==> src/rtl/ternary_add_compare.sv <==
// Balanced-ternary ripple adder and signed comparator with one output register stage.
// Trits are 2-bit codes (00=0, 01=+1, 10=-1, 11 read as 0); trit 0 is least significant.
module ternary_add_compare #(
  parameter int WORD_SIZE = 9
) (
  input  logic                   clock,
  input  logic                   reset,
  input  logic [2*WORD_SIZE-1:0] input1,
  input  logic [2*WORD_SIZE-1:0] input2,
  input  logic                   enable,
  input  logic                   in_valid,
  output logic [2*WORD_SIZE-1:0] result,
  output logic [1:0]             carry_out,
  output logic                   less_than,
  output logic                   out_valid
);

  function automatic logic signed [1:0] decode_trit(input logic [1:0] code);
    case (code)
      2'b01:   decode_trit = 2'sd1;
      2'b10:   decode_trit = -2'sd1;
      default: decode_trit = 2'sd0;
    endcase
  endfunction

  function automatic logic [1:0] encode_trit(input logic signed [2:0] value);
    if (value == 3'sd1)
      encode_trit = 2'b01;
    else if (value == -3'sd1)
      encode_trit = 2'b10;
    else
      encode_trit = 2'b00;
  endfunction

  logic signed [1:0]      carry_chain [WORD_SIZE+1];
  logic                   lt_chain    [WORD_SIZE+1];
  logic [2*WORD_SIZE-1:0] sum_next;

  assign carry_chain[0] = 2'sd0;
  assign lt_chain[0]    = 1'b0;

  genvar gi;
  generate
    for (gi = 0; gi < WORD_SIZE; gi++) begin : g_trit
      logic signed [1:0] a_val;
      logic signed [1:0] b_val;
      logic signed [2:0] trit_sum;
      logic signed [2:0] digit;

      assign a_val = decode_trit(input1[2*gi +: 2]);
      assign b_val = decode_trit(input2[2*gi +: 2]);

      assign trit_sum = $signed({a_val[1], a_val}) + $signed({b_val[1], b_val})
                      + $signed({carry_chain[gi][1], carry_chain[gi]});

      // Fold the -3..+3 trit sum back into one digit plus a carry of +/-1.
      assign carry_chain[gi+1] = (trit_sum > 3'sd1)  ? 2'sd1 :
                                 (trit_sum < -3'sd1) ? -2'sd1 : 2'sd0;
      assign digit = (trit_sum > 3'sd1)  ? trit_sum - 3'sd3 :
                     (trit_sum < -3'sd1) ? trit_sum + 3'sd3 : trit_sum;
      assign sum_next[2*gi +: 2] = encode_trit(digit);

      // A differing higher trit overrides anything decided below it, so the
      // top of this chain is the verdict of the most significant differing trit.
      assign lt_chain[gi+1] = (a_val != b_val) ? (a_val < b_val) : lt_chain[gi];
    end
  endgenerate

  always_ff @(posedge clock) begin
    if (reset) begin
      result    <= '0;
      carry_out <= 2'b00;
      less_than <= 1'b0;
      out_valid <= 1'b0;
    end else begin
      out_valid <= in_valid;
      if (enable) begin
        result    <= '0;
        carry_out <= 2'b00;
        less_than <= 1'b0;
      end else begin
        result    <= sum_next;
        carry_out <= encode_trit($signed({carry_chain[WORD_SIZE][1], carry_chain[WORD_SIZE]}));
        less_than <= lt_chain[WORD_SIZE];
      end
    end
  end

endmodule

==> config.mk <==
export PLATFORM = ihp-sg13g2
export DESIGN_NAME = ternary_add_compare
export DESIGN_NICKNAME = d
export VERILOG_FILES = /design/src/rtl/ternary_add_compare.sv
export SDC_FILE = /design/constraint.sdc
export NUM_CORES = 1
export LEC_CHECK = 0
export BUFFER_PORTS_ARGS = -buffer_cell sg13g2_buf_2
export CORE_MARGIN = 22
export CORE_UTILIZATION = 46
export CTS_CLUSTER_DIAMETER = 150
export CTS_CLUSTER_SIZE = 8
export DETAILED_ROUTE_END_ITERATION = 16
export PLACE_DENSITY = 0.7
export SYNTH_ARGS = -nofsm -noshare
export SYNTH_HDL_FRONTEND = slang
export SYNTH_SLANG_ARGS = --single-unit
==> constraint.sdc <==
create_clock -name clock -period 5.35 [get_ports clock]
set_input_delay 0.8025 -clock clock [delete_from_list [all_inputs] [get_ports clock]]
set_output_delay 0.8025 -clock clock [all_outputs]
set_load 0.05 [all_outputs]
==> flow_summary.ini, run 1 <==
[floorplan]
start_util_pct = 47.13
die_w_um = 167.4
design.core.area_mm2 = 0.01486
die-height_um = 167.4
ios = 62
die_area_mm2 = 0.02802
taps = 0
fp-row-count = 32

[global_route]
grt_pass1_wl_um = 25850
antenna_found_initial = 0
grt_max_degree = 9
grt_pass1_vias = 4397
grt_usage_pct = 7.451
gr-total-overflow = 0

[pwr]
powerDensity_mw_per_mm2 = 67.85
p_seq_share_pct = 46.1
p_clk_share_pct = 16.5
swShare_pct = 33.30
comb_power_share_pct = 37.4
p_int_uw = 336.8
p_leak_nw = 478.5
ir_drop_uv = 1353
p_switching_uw = 168.4

[worst_setup_path]
path_class = in -> reg
worstPathRequired_ns = 5.40
cp_max_fo = 8
crit_path_max_incr_delay_ns = 0.29
critical_path.most_common_cell = a22oi_1
cp-start-kind = primary input
crit_chain = buf_2 > buf_1 > nand2b_1 > nor4_2 > nor2_1 > a21o_1 > a22oi_1 > a21oi_2 > o21ai_1 > and4_1 > nand3_1 > a22oi_1 > a221oi_1 > or2_1 > a22oi_1 > o21ai_1 > buf_1 > or3_1 > o21ai_1 > a22oi_1 > a221oi_1
cp-end-kind = flip-flop
crit_path_top_delay_cell = a22oi_1
cp.arrival_ns = 4.20

[synth]
ys_seq_area_share_pct = 15.39
avgSynthCellArea_um2 = 11.00
synth_seq_cells = 22
yosys_warnings = 1
ys_types = 39
synth_area_mm2 = 0.007005
synthFlopType = dfrbpq_1
netlist_instances = 637

[clock_tree]
cts_hold_buffers = 0
clk_path_buf_depth = 2
cts_setup_buffers = 0
clkTransAtPathRegs_ns = 0.05
cts.repair.resized = 0
h-tree-depth = 2
clkSinkCount = 22
cts_tree = done
cts_root_buf = buf_4
cts_buffers = 5

[detailed_routing]
metal3WireLength_um = 7172
wl_per_cell_um = 22.51
wirelength_um = 15870
dr.pass1.iters = 5
vias = 4685
drtIter0Drc = 363
dr_wl_metal4_um = 714
ant_nets = 0
vias_per_cell = 6.645
metal2Wirelength_um = 7976
drc = 0

[run_status]
status = completed

[sta]
hold_slack_ns = 0.7272
tns_ns = 0
maxSlewViolCount = 0
drv_fanout = 0
finalHoldViolCount = 0
setup_viol = 0
tightest_slew_ns = 0.3651
timing.final.crit_share_pct = 77.60
period_minus_slack_ns = 4.151
fmax_mhz = 240.9
max-slew-margin-rel_pct = 85.44
rsz0062_at_grt = false

[finish]
final_layout_size_suffix_gt1_share_pct = 12.34
utilization_pct = 50.15
n_fill_cell = 986
final_net_count = 745
syn2layout_area_growth_pct = 6.397
antenna_cells = 0

[job]
max-cap-violations = 0

[placement]
hpwl_um = 12750
port_buffers = 61
gp_congestion = 0.5289

[worst_hold_path]
hold_path_class = in -> reg
[worst paths after layout]
path,from,endpoint,slack (ns),cells after the start
worst max-delay path,input2[2],result[16],1.20,21
worst min-delay path,reset,out_valid,0.73,2
[layout make-up]
type / count / area (µm²) / area share [%]
clock buffers: 5 / 72.58 / 0.9737
inverters: 24 / 130.6 / 1.753
flip-flops and latches: 22 / 1078 / 14.46
tie cells: 22 / 159.7 / 2.142
repair buffers: 93 / 785.6 / 10.54
clock inverters: 2 / 10.89 / 0.1461
multi-input cells: 537 / 5216 / 69.99
[logic make-up after synthesis]
| logic type | share of synthesized area (%) |
|---|---|
| AOI/OAI and AO/OA | 29.75 |
| xor gates and xnor gates | 2.487 |
| buffers and inverters | 10.05 |
| DFF | 15.39 |
| muxes | 2.331 |
| other | 0.1036 |
| and+or+nand+nor | 39.89 |
[flip-flops by register name (all words and copies together), names as in the netlist]
| signal | count |
|---|---|
| result | 18 |
| carry_out | 2 |
| less_than | 1 |
| out_valid | 1 |
[power groups by stage]
stage | clock network [mW] | registers (mW) | logic [mW]
after floorplan | 0 | 0.251 | 0.134
after global placement | 0 | 0.237 | 0.181
after detailed placement | 0 | 0.237 | 0.186
after CTS | 0.0886 | 0.233 | 0.187
after global routing | 0.0955 | 0.233 | 0.208
final | 0.0832 | 0.233 | 0.189
[per-layer routing]
| layer | vias to the layer above | track usage (%) | share of wire, % |
|---|---|---|---|
| Metal5 | - | 0 | 0.050 |
| Metal4 | 2 | 0.3383 | 4.5 |
| Metal3 | 163 | 11.54 | 45 |
| Metal2 | 2123 | 18.82 | 50 |
| Metal1 | 2397 | - | - |
[Yosys cell counts, types with 6 or more instances]
cell type	number	area [µm²]
nor2_1	84	609.6
o21ai_1	74	671.3
a21oi_1	56	508.0
nand2_1	48	348.4
nor3_1	32	290.3
a221oi_1	31	450.0
nor2b_1	31	281.2
a22oi_1	27	292.9
buf_1	27	196.0
inv_1	24	130.6
nand2b_1	24	217.7
nand3_1	23	208.7
dfrbpq_1	22	1078
buf_2	14	127.0
and2_1	12	108.9
nor4_1	11	119.8
or2_1	11	99.79
xnor2_1	10	145.2
mux2_1	9	163.3
nand3b_1	8	101.6
a21o_1	7	88.91
buf_4	6	87.09
or3_1	6	76.20
[worst max-delay path, delay by kind of cell]
kind,cells,cell delay [ns]
AOI/OAI and AO/OA,11,1.71
and+or+nand+nor,7,1.31
buffers and inverters,3,0.38
[per-stage QoR]
step                      power [mW]  cells  instance area, µm²  setup slack [ns]
after floorplan               0.3851    658                7158             1.834
after global placement        0.4181    698                7370             1.305
after detailed placement      0.4225    698                7370             1.074
after CTS                     0.5081    705                7454             1.261
after global routing          0.5370    705                7454            0.8243
final                         0.5057    705                7454             1.199
[cell usage in the layout (no fill, tap or decap), drive strengths merged]
cell,count
a21o,7
a21oi,61
a221oi,31
a22oi,27
and2,13
and3,1
and4,4
buf,98
dfrbpq,22
inv,26
mux2,9
nand2,51
nand2b,26
nand3,23
nand3b,8
nand4,5
nor2,86
nor2b,36
nor3,33
nor4,12
o21ai,74
or2,12
or3,6
tiehi,22
xnor2,10
xor2,2
No activity file was read; power rests on OpenSTA's default activity.
==> run 2, diff against run 1 <==
--- a/config.mk
+++ b/config.mk
@@ -5,13 +5,14 @@
 export SDC_FILE = /design/constraint.sdc
 export NUM_CORES = 1
 export LEC_CHECK = 0
+export ABC_AREA = 1
 export BUFFER_PORTS_ARGS = -buffer_cell sg13g2_buf_2
 export CORE_MARGIN = 22
 export CORE_UTILIZATION = 46
 export CTS_CLUSTER_DIAMETER = 150
 export CTS_CLUSTER_SIZE = 8
 export DETAILED_ROUTE_END_ITERATION = 16
-export PLACE_DENSITY = 0.7
+export PLACE_DENSITY = 0.74
 export SYNTH_ARGS = -nofsm -noshare
 export SYNTH_HDL_FRONTEND = slang
 export SYNTH_SLANG_ARGS = --single-unit
==> constraint.sdc (replaced) <==
create_clock -name clock -period 3.82 [get_ports clock]
set_input_delay 0.573 -clock clock [delete_from_list [all_inputs] [get_ports clock]]
set_output_delay 0.573 -clock clock [all_outputs]
set_load 0.05 [all_outputs]
==> flow_summary.ini, run 2 <==
[run_status]
status = finished with violations
violations = negative setup slack

[finish]
largest_register_ffs = 18
utilization_pct = 71.47
syn2layout_area_growth_pct = 50.50
final_net_count = 691
mostFrequentLayoutCells = 150 x buf_1, 70 x nand2_1, 61 x inv_1, 58 x buf_2, 43 x nand2_2
regMostFlops = result
layout.cells.non_filler = 651
antenna_cells = 0
final_cell_area_mm2 = 0.006548
final_layout_size_suffix_gt1_share_pct = 22.27
reg_top3 = result (18), carry_out (2)
layout_commonest_cell = buf_1

[sta]
tightest_slew_ns = 0.3456
finalHoldViolCount = 0
period_minus_slack_ns = 5.187
hold_slack_ns = 0.5053
maxSlewViolCount = 0
setup_viol = 8
drv_fanout = 0
worst_slack_ns = -1.367
tns_ns = -7.583
rsz0062_at_grt = true
fmax_mhz = 192.8
max-slew-margin-rel_pct = 86.21
timing.final.crit_share_pct = 135.8

[pwr]
p_int_uw = 885.6
powerDensity_mw_per_mm2 = 239.0
p_clk_share_pct = 6.5
p_seq_share_pct = 24.6
ir_drop_uv = 4377
p_switching_uw = 678.9
p_leak_nw = 202.9
swShare_pct = 43.39
comb_power_share_pct = 68.9

[synth]
ys_seq_area_share_pct = 24.77
synth.top_cell.area_share_pct = 24.77
synth_area_mm2 = 0.004351
netlist_instances = 410
yosysTopAreaCell = dfrbpq_1
synth.most_common_cell = nand2_1
yosys_warnings = 1
synth_common_cells = 90 x nand2_1, 66 x inv_1, 42 x nor2_1
avgSynthCellArea_um2 = 10.61
netlist_top_cells_area = dfrbpq_1 25%, nand2_1 15%, inv_1 8.3%
ys_types = 22
synth_seq_cells = 22
synthFlopType = dfrbpq_1

[floorplan]
ios = 62
start_util_pct = 47.49
taps = 0
die_w_um = 141.3
fp-row-count = 25
die_area_mm2 = 0.01995
die-height_um = 141.3
design.core.area_mm2 = 0.009163

[worst_setup_path]
cp_num_buf_inv = 6
crit_path_top_delay_cell = o21ai_1
crit_path_end = result[16]
critical_path.most_common_cell = nand2_2
cp-end-kind = flip-flop
cp.arrival_ns = 5.25
crit_path_start = input2[1]
cp.depth = 53
cp_max_fo = 6
path_class = in -> reg
crit_path_max_incr_delay_ns = 0.16
worstPathRequired_ns = 3.89
cp-start-kind = primary input
cpLargestDelayFamily = simple AND/OR/NAND/NOR gates

[placement]
placed_cells = 612
hpwl_um = 8159
dpl_cell_area_mm2 = 0.005960
port_buffers = 61
gp_congestion = 0.5204

[detailed_routing]
drtIter0Drc = 160
vias_per_cell = 4.806
ant_nets = 0
drc = 0
dr_wl_metal4_um = 376
metal3WireLength_um = 3784
wirelength_um = 10100
wl_per_cell_um = 15.52
metal2Wirelength_um = 5940
dr.pass1.iters = 6
vias = 3129

[worst_hold_path]
hold_path_class = in -> reg

[global_route]
grt_max_degree = 8
grt_pass1_wl_um = 15510
grt_pass1_vias = 2835
gr-total-overflow = 0
grt_usage_pct = 6.561
antenna_found_initial = 0

[clock_tree]
clkSinkCount = 22
clk_path_buf_depth = 2
cts_tree = done
h-tree-depth = 2
cts_root_buf = buf_4
cts_hold_buffers = 0
cts_buffers = 5
clkTransAtPathRegs_ns = 0.04

[job]
max-cap-violations = 0
==> run 2: timing repair <==
action,CTS,global route
hold endpoints to repair,0,0
gates cloned,0,0
setup endpoints to repair,8,10
pin swaps,8,36
resized for setup,1,43
setup buffers,6,26
==> run 2: worst min-delay path by stage <==
stage                      from         to  cells past startpoint
final                     reset  out_valid                      2
after floorplan           reset  out_valid                      1
after CTS                 reset  out_valid                      2
after global placement    reset  out_valid                      2
after global routing      reset  out_valid                      2
after detailed placement  reset  out_valid                      2
==> run 2: power by group through the flow <==
stage	Clock, mW	Combinational, mW	Sequential, mW
final	0.102	1.08	0.385
after global routing	0.113	1.19	0.387
after CTS	0.106	0.952	0.386
after detailed placement	0	0.936	0.390
after global placement	0	0.894	0.389
after floorplan	0	0.530	0.468
==> run 2: cell families after synthesis <==
kind of cell / after synthesis / share of synthesized area, %
flops: 22 / 24.77
compound gates: 58 / 13.84
other cells: 1 / 0.1668
simple gates: 240 / 46.62
buf+inv: 74 / 9.591
xor+xnor: 15 / 5.004
==> run 2: metal layers <==
layer / GRT usage, % / share of wire, %
Metal2: 18.23 / 59
Metal3: 9.002 / 37
Metal4: 0.2364 / 3.7
Metal5: 0 / 0
==> run 2: layout make-up <==
type	instances	area (µm²)
repair buffers	214	1822
fillers	491	2615
inverters	73	451.8
clock buffers	5	72.58
flip-flops and latches	22	1078
clock inverters	2	10.89
tie cells	22	159.7
multi-input cells	313	2954
==> run 2: through the flow <==
step           setup slack, ns  total power [mW]
6_report                -1.367             1.565
5_1_grt                 -1.874             1.686
4_1_cts                 -1.233             1.443
3_5_place_dp            -1.490             1.326
3_3_place_gp            -1.143             1.283
2_1_floorplan          -0.8830            0.9984
==> run 3, diff against run 2 <==
--- a/config.mk
+++ b/config.mk
@@ -5,14 +5,13 @@
 export SDC_FILE = /design/constraint.sdc
 export NUM_CORES = 1
 export LEC_CHECK = 0
-export ABC_AREA = 1
 export BUFFER_PORTS_ARGS = -buffer_cell sg13g2_buf_2
 export CORE_MARGIN = 22
 export CORE_UTILIZATION = 46
 export CTS_CLUSTER_DIAMETER = 150
 export CTS_CLUSTER_SIZE = 8
 export DETAILED_ROUTE_END_ITERATION = 16
-export PLACE_DENSITY = 0.74
+export PLACE_DENSITY = 0.7
 export SYNTH_ARGS = -nofsm -noshare
 export SYNTH_HDL_FRONTEND = slang
 export SYNTH_SLANG_ARGS = --single-unit
==> flow_summary.ini, run 3 (synthesis results as in run 1) <==
[pwr]
p_leak_nw = 479.3
ir_drop_uv = 1985
p_total_uw = 708.9
powerDensity_mw_per_mm2 = 93.86

[floorplan]
ios = 62
taps = 0
start_util_pct = 47.13
fp-row-count = 32
die_area_mm2 = 0.02802
die_w_um = 167.4
design.core.area_mm2 = 0.01486
die-height_um = 167.4

[sta]
drv_fanout = 0
maxSlewViolCount = 0
setup_viol = 0
tightest_slew_ns = 0.3433
hold_slack_ns = 0.4919
max-slew-margin-rel_pct = 86.31
timing.final.crit_share_pct = 93.30
period_minus_slack_ns = 3.564
finalHoldViolCount = 0
fmax_mhz = 280.6
worst_slack_ns = 0.2559
tns_ns = 0

[global_route]
grt_max_degree = 9
grt_usage_pct = 7.444
antenna_found_initial = 0
grt_pass1_wl_um = 25880
gr-total-overflow = 0
grt_pass1_vias = 4425

[placement]
dpl_cell_area_mm2 = 0.007406
port_buffers = 61
hpwl_um = 12830
gp_congestion = 0.5215
dp_slack_ns = 0.05264

[worst_setup_path]
cp.arrival_ns = 3.62
worstPathRequired_ns = 3.87
cpLargestDelayFamily = compound AO/OA/AOI/OAI gates
cp_num_buf_inv = 4
crit_path_start = input2[3]
crit_chain = buf_2 > nand2b_1 > nor4_2 > o21ai_1 > nand2_1 > o21ai_1 > a21oi_2 > a221oi_1 > buf_2 > o21ai_1 > nand2_2 > a221oi_1 > buf_2 > a22oi_1 > or3_1 > a22oi_1 > o21ai_1 > buf_1 > or3_1 > o21ai_1 > o21ai_1 > a221oi_1
cp-end-kind = flip-flop
critical_path.most_common_cell = o21ai_1
path_class = in -> reg
crit_path_top_delay_cell = or3_1
cp-start-kind = primary input
crit_path_max_incr_delay_ns = 0.25
cp_max_fo = 8

[clock_tree]
h-tree-depth = 2
cts_tree = done
cts_buffers = 5
cts_root_buf = buf_4
clkSinkCount = 22
cts.repair.resized = 0
cts_hold_buffers = 0
clk_path_buf_depth = 2
clkTransAtPathRegs_ns = 0.05

[worst_hold_path]
worstHoldStart = reset
hold_path_class = in -> reg

[finish]
syn2layout_area_growth_pct = 7.822
antenna_cells = 0
final_net_count = 758
reg_top3 = result (18), carry_out (2)
final_layout_size_suffix_gt1_share_pct = 12.53
regMostFlops = result
layout_commonest_cell = nor2_1
largest_register_ffs = 18
mostFrequentLayoutCells = 84 x nor2_1, 74 x o21ai_1, 64 x buf_2, 56 x a21oi_1, 48 x nand2_1
n_fill_cell = 938
final_cell_area_mm2 = 0.007553

[detailed_routing]
wl_per_cell_um = 22.17
drc = 0
metal3WireLength_um = 6980
ant_nets = 0
vias = 4761
dr.pass1.iters = 4
drtIter0Drc = 461
vias_per_cell = 6.631
wirelength_um = 15920
dr_wl_metal4_um = 898
metal2Wirelength_um = 8024

[job]
max-cap-violations = 0

[run_status]
status = completed
[run 3: layer usage]
| layer | GRT usage [%] | vias up | part of all wire [%] |
|---|---|---|---|
| Metal1 | - | 2419 | - |
| Metal2 | 19.27 | 2132 | 50 |
| Metal3 | 11.28 | 207 | 44 |
| Metal4 | 0.1933 | 3 | 5.6 |
| Metal5 | 0 | - | 0.082 |
[run 3: report_power, final]
group	switching (mW)	total [mW]	internal [mW]
Sequential	0.00181	0.327	0.325
Combinational	0.169	0.268	0.0988
Clock	0.0637	0.114	0.0502
[run 3: final timing paths]
path	endpoint	slack, ns	cells past startpoint
min	out_valid	0.49	2
max	result[16]	0.26	22
[run 3: final cells by class]
class	count	area, µm²	area share (%)
clock inverters	2	10.89	0.1441
repair buffers	106	885.4	11.72
tie cells	22	159.7	2.114
flip-flops and latches	22	1078	14.27
inverters	24	130.6	1.730
clock buffers	5	72.58	0.9608
multi-input cells	537	5216	69.06
[run 3: stage by stage]
step                      util [%]  std cells
after floorplan                  -        658
after global placement       49.83        703
final                        50.82        718
after CTS                    50.39        710
after detailed placement     49.83        703
after global routing         50.82        718
[run 3: repair_timing]
item,CTS,global route
setup buffers,0,8
endpoints found under the setup margin,0,3
hold endpoints to repair,0,0
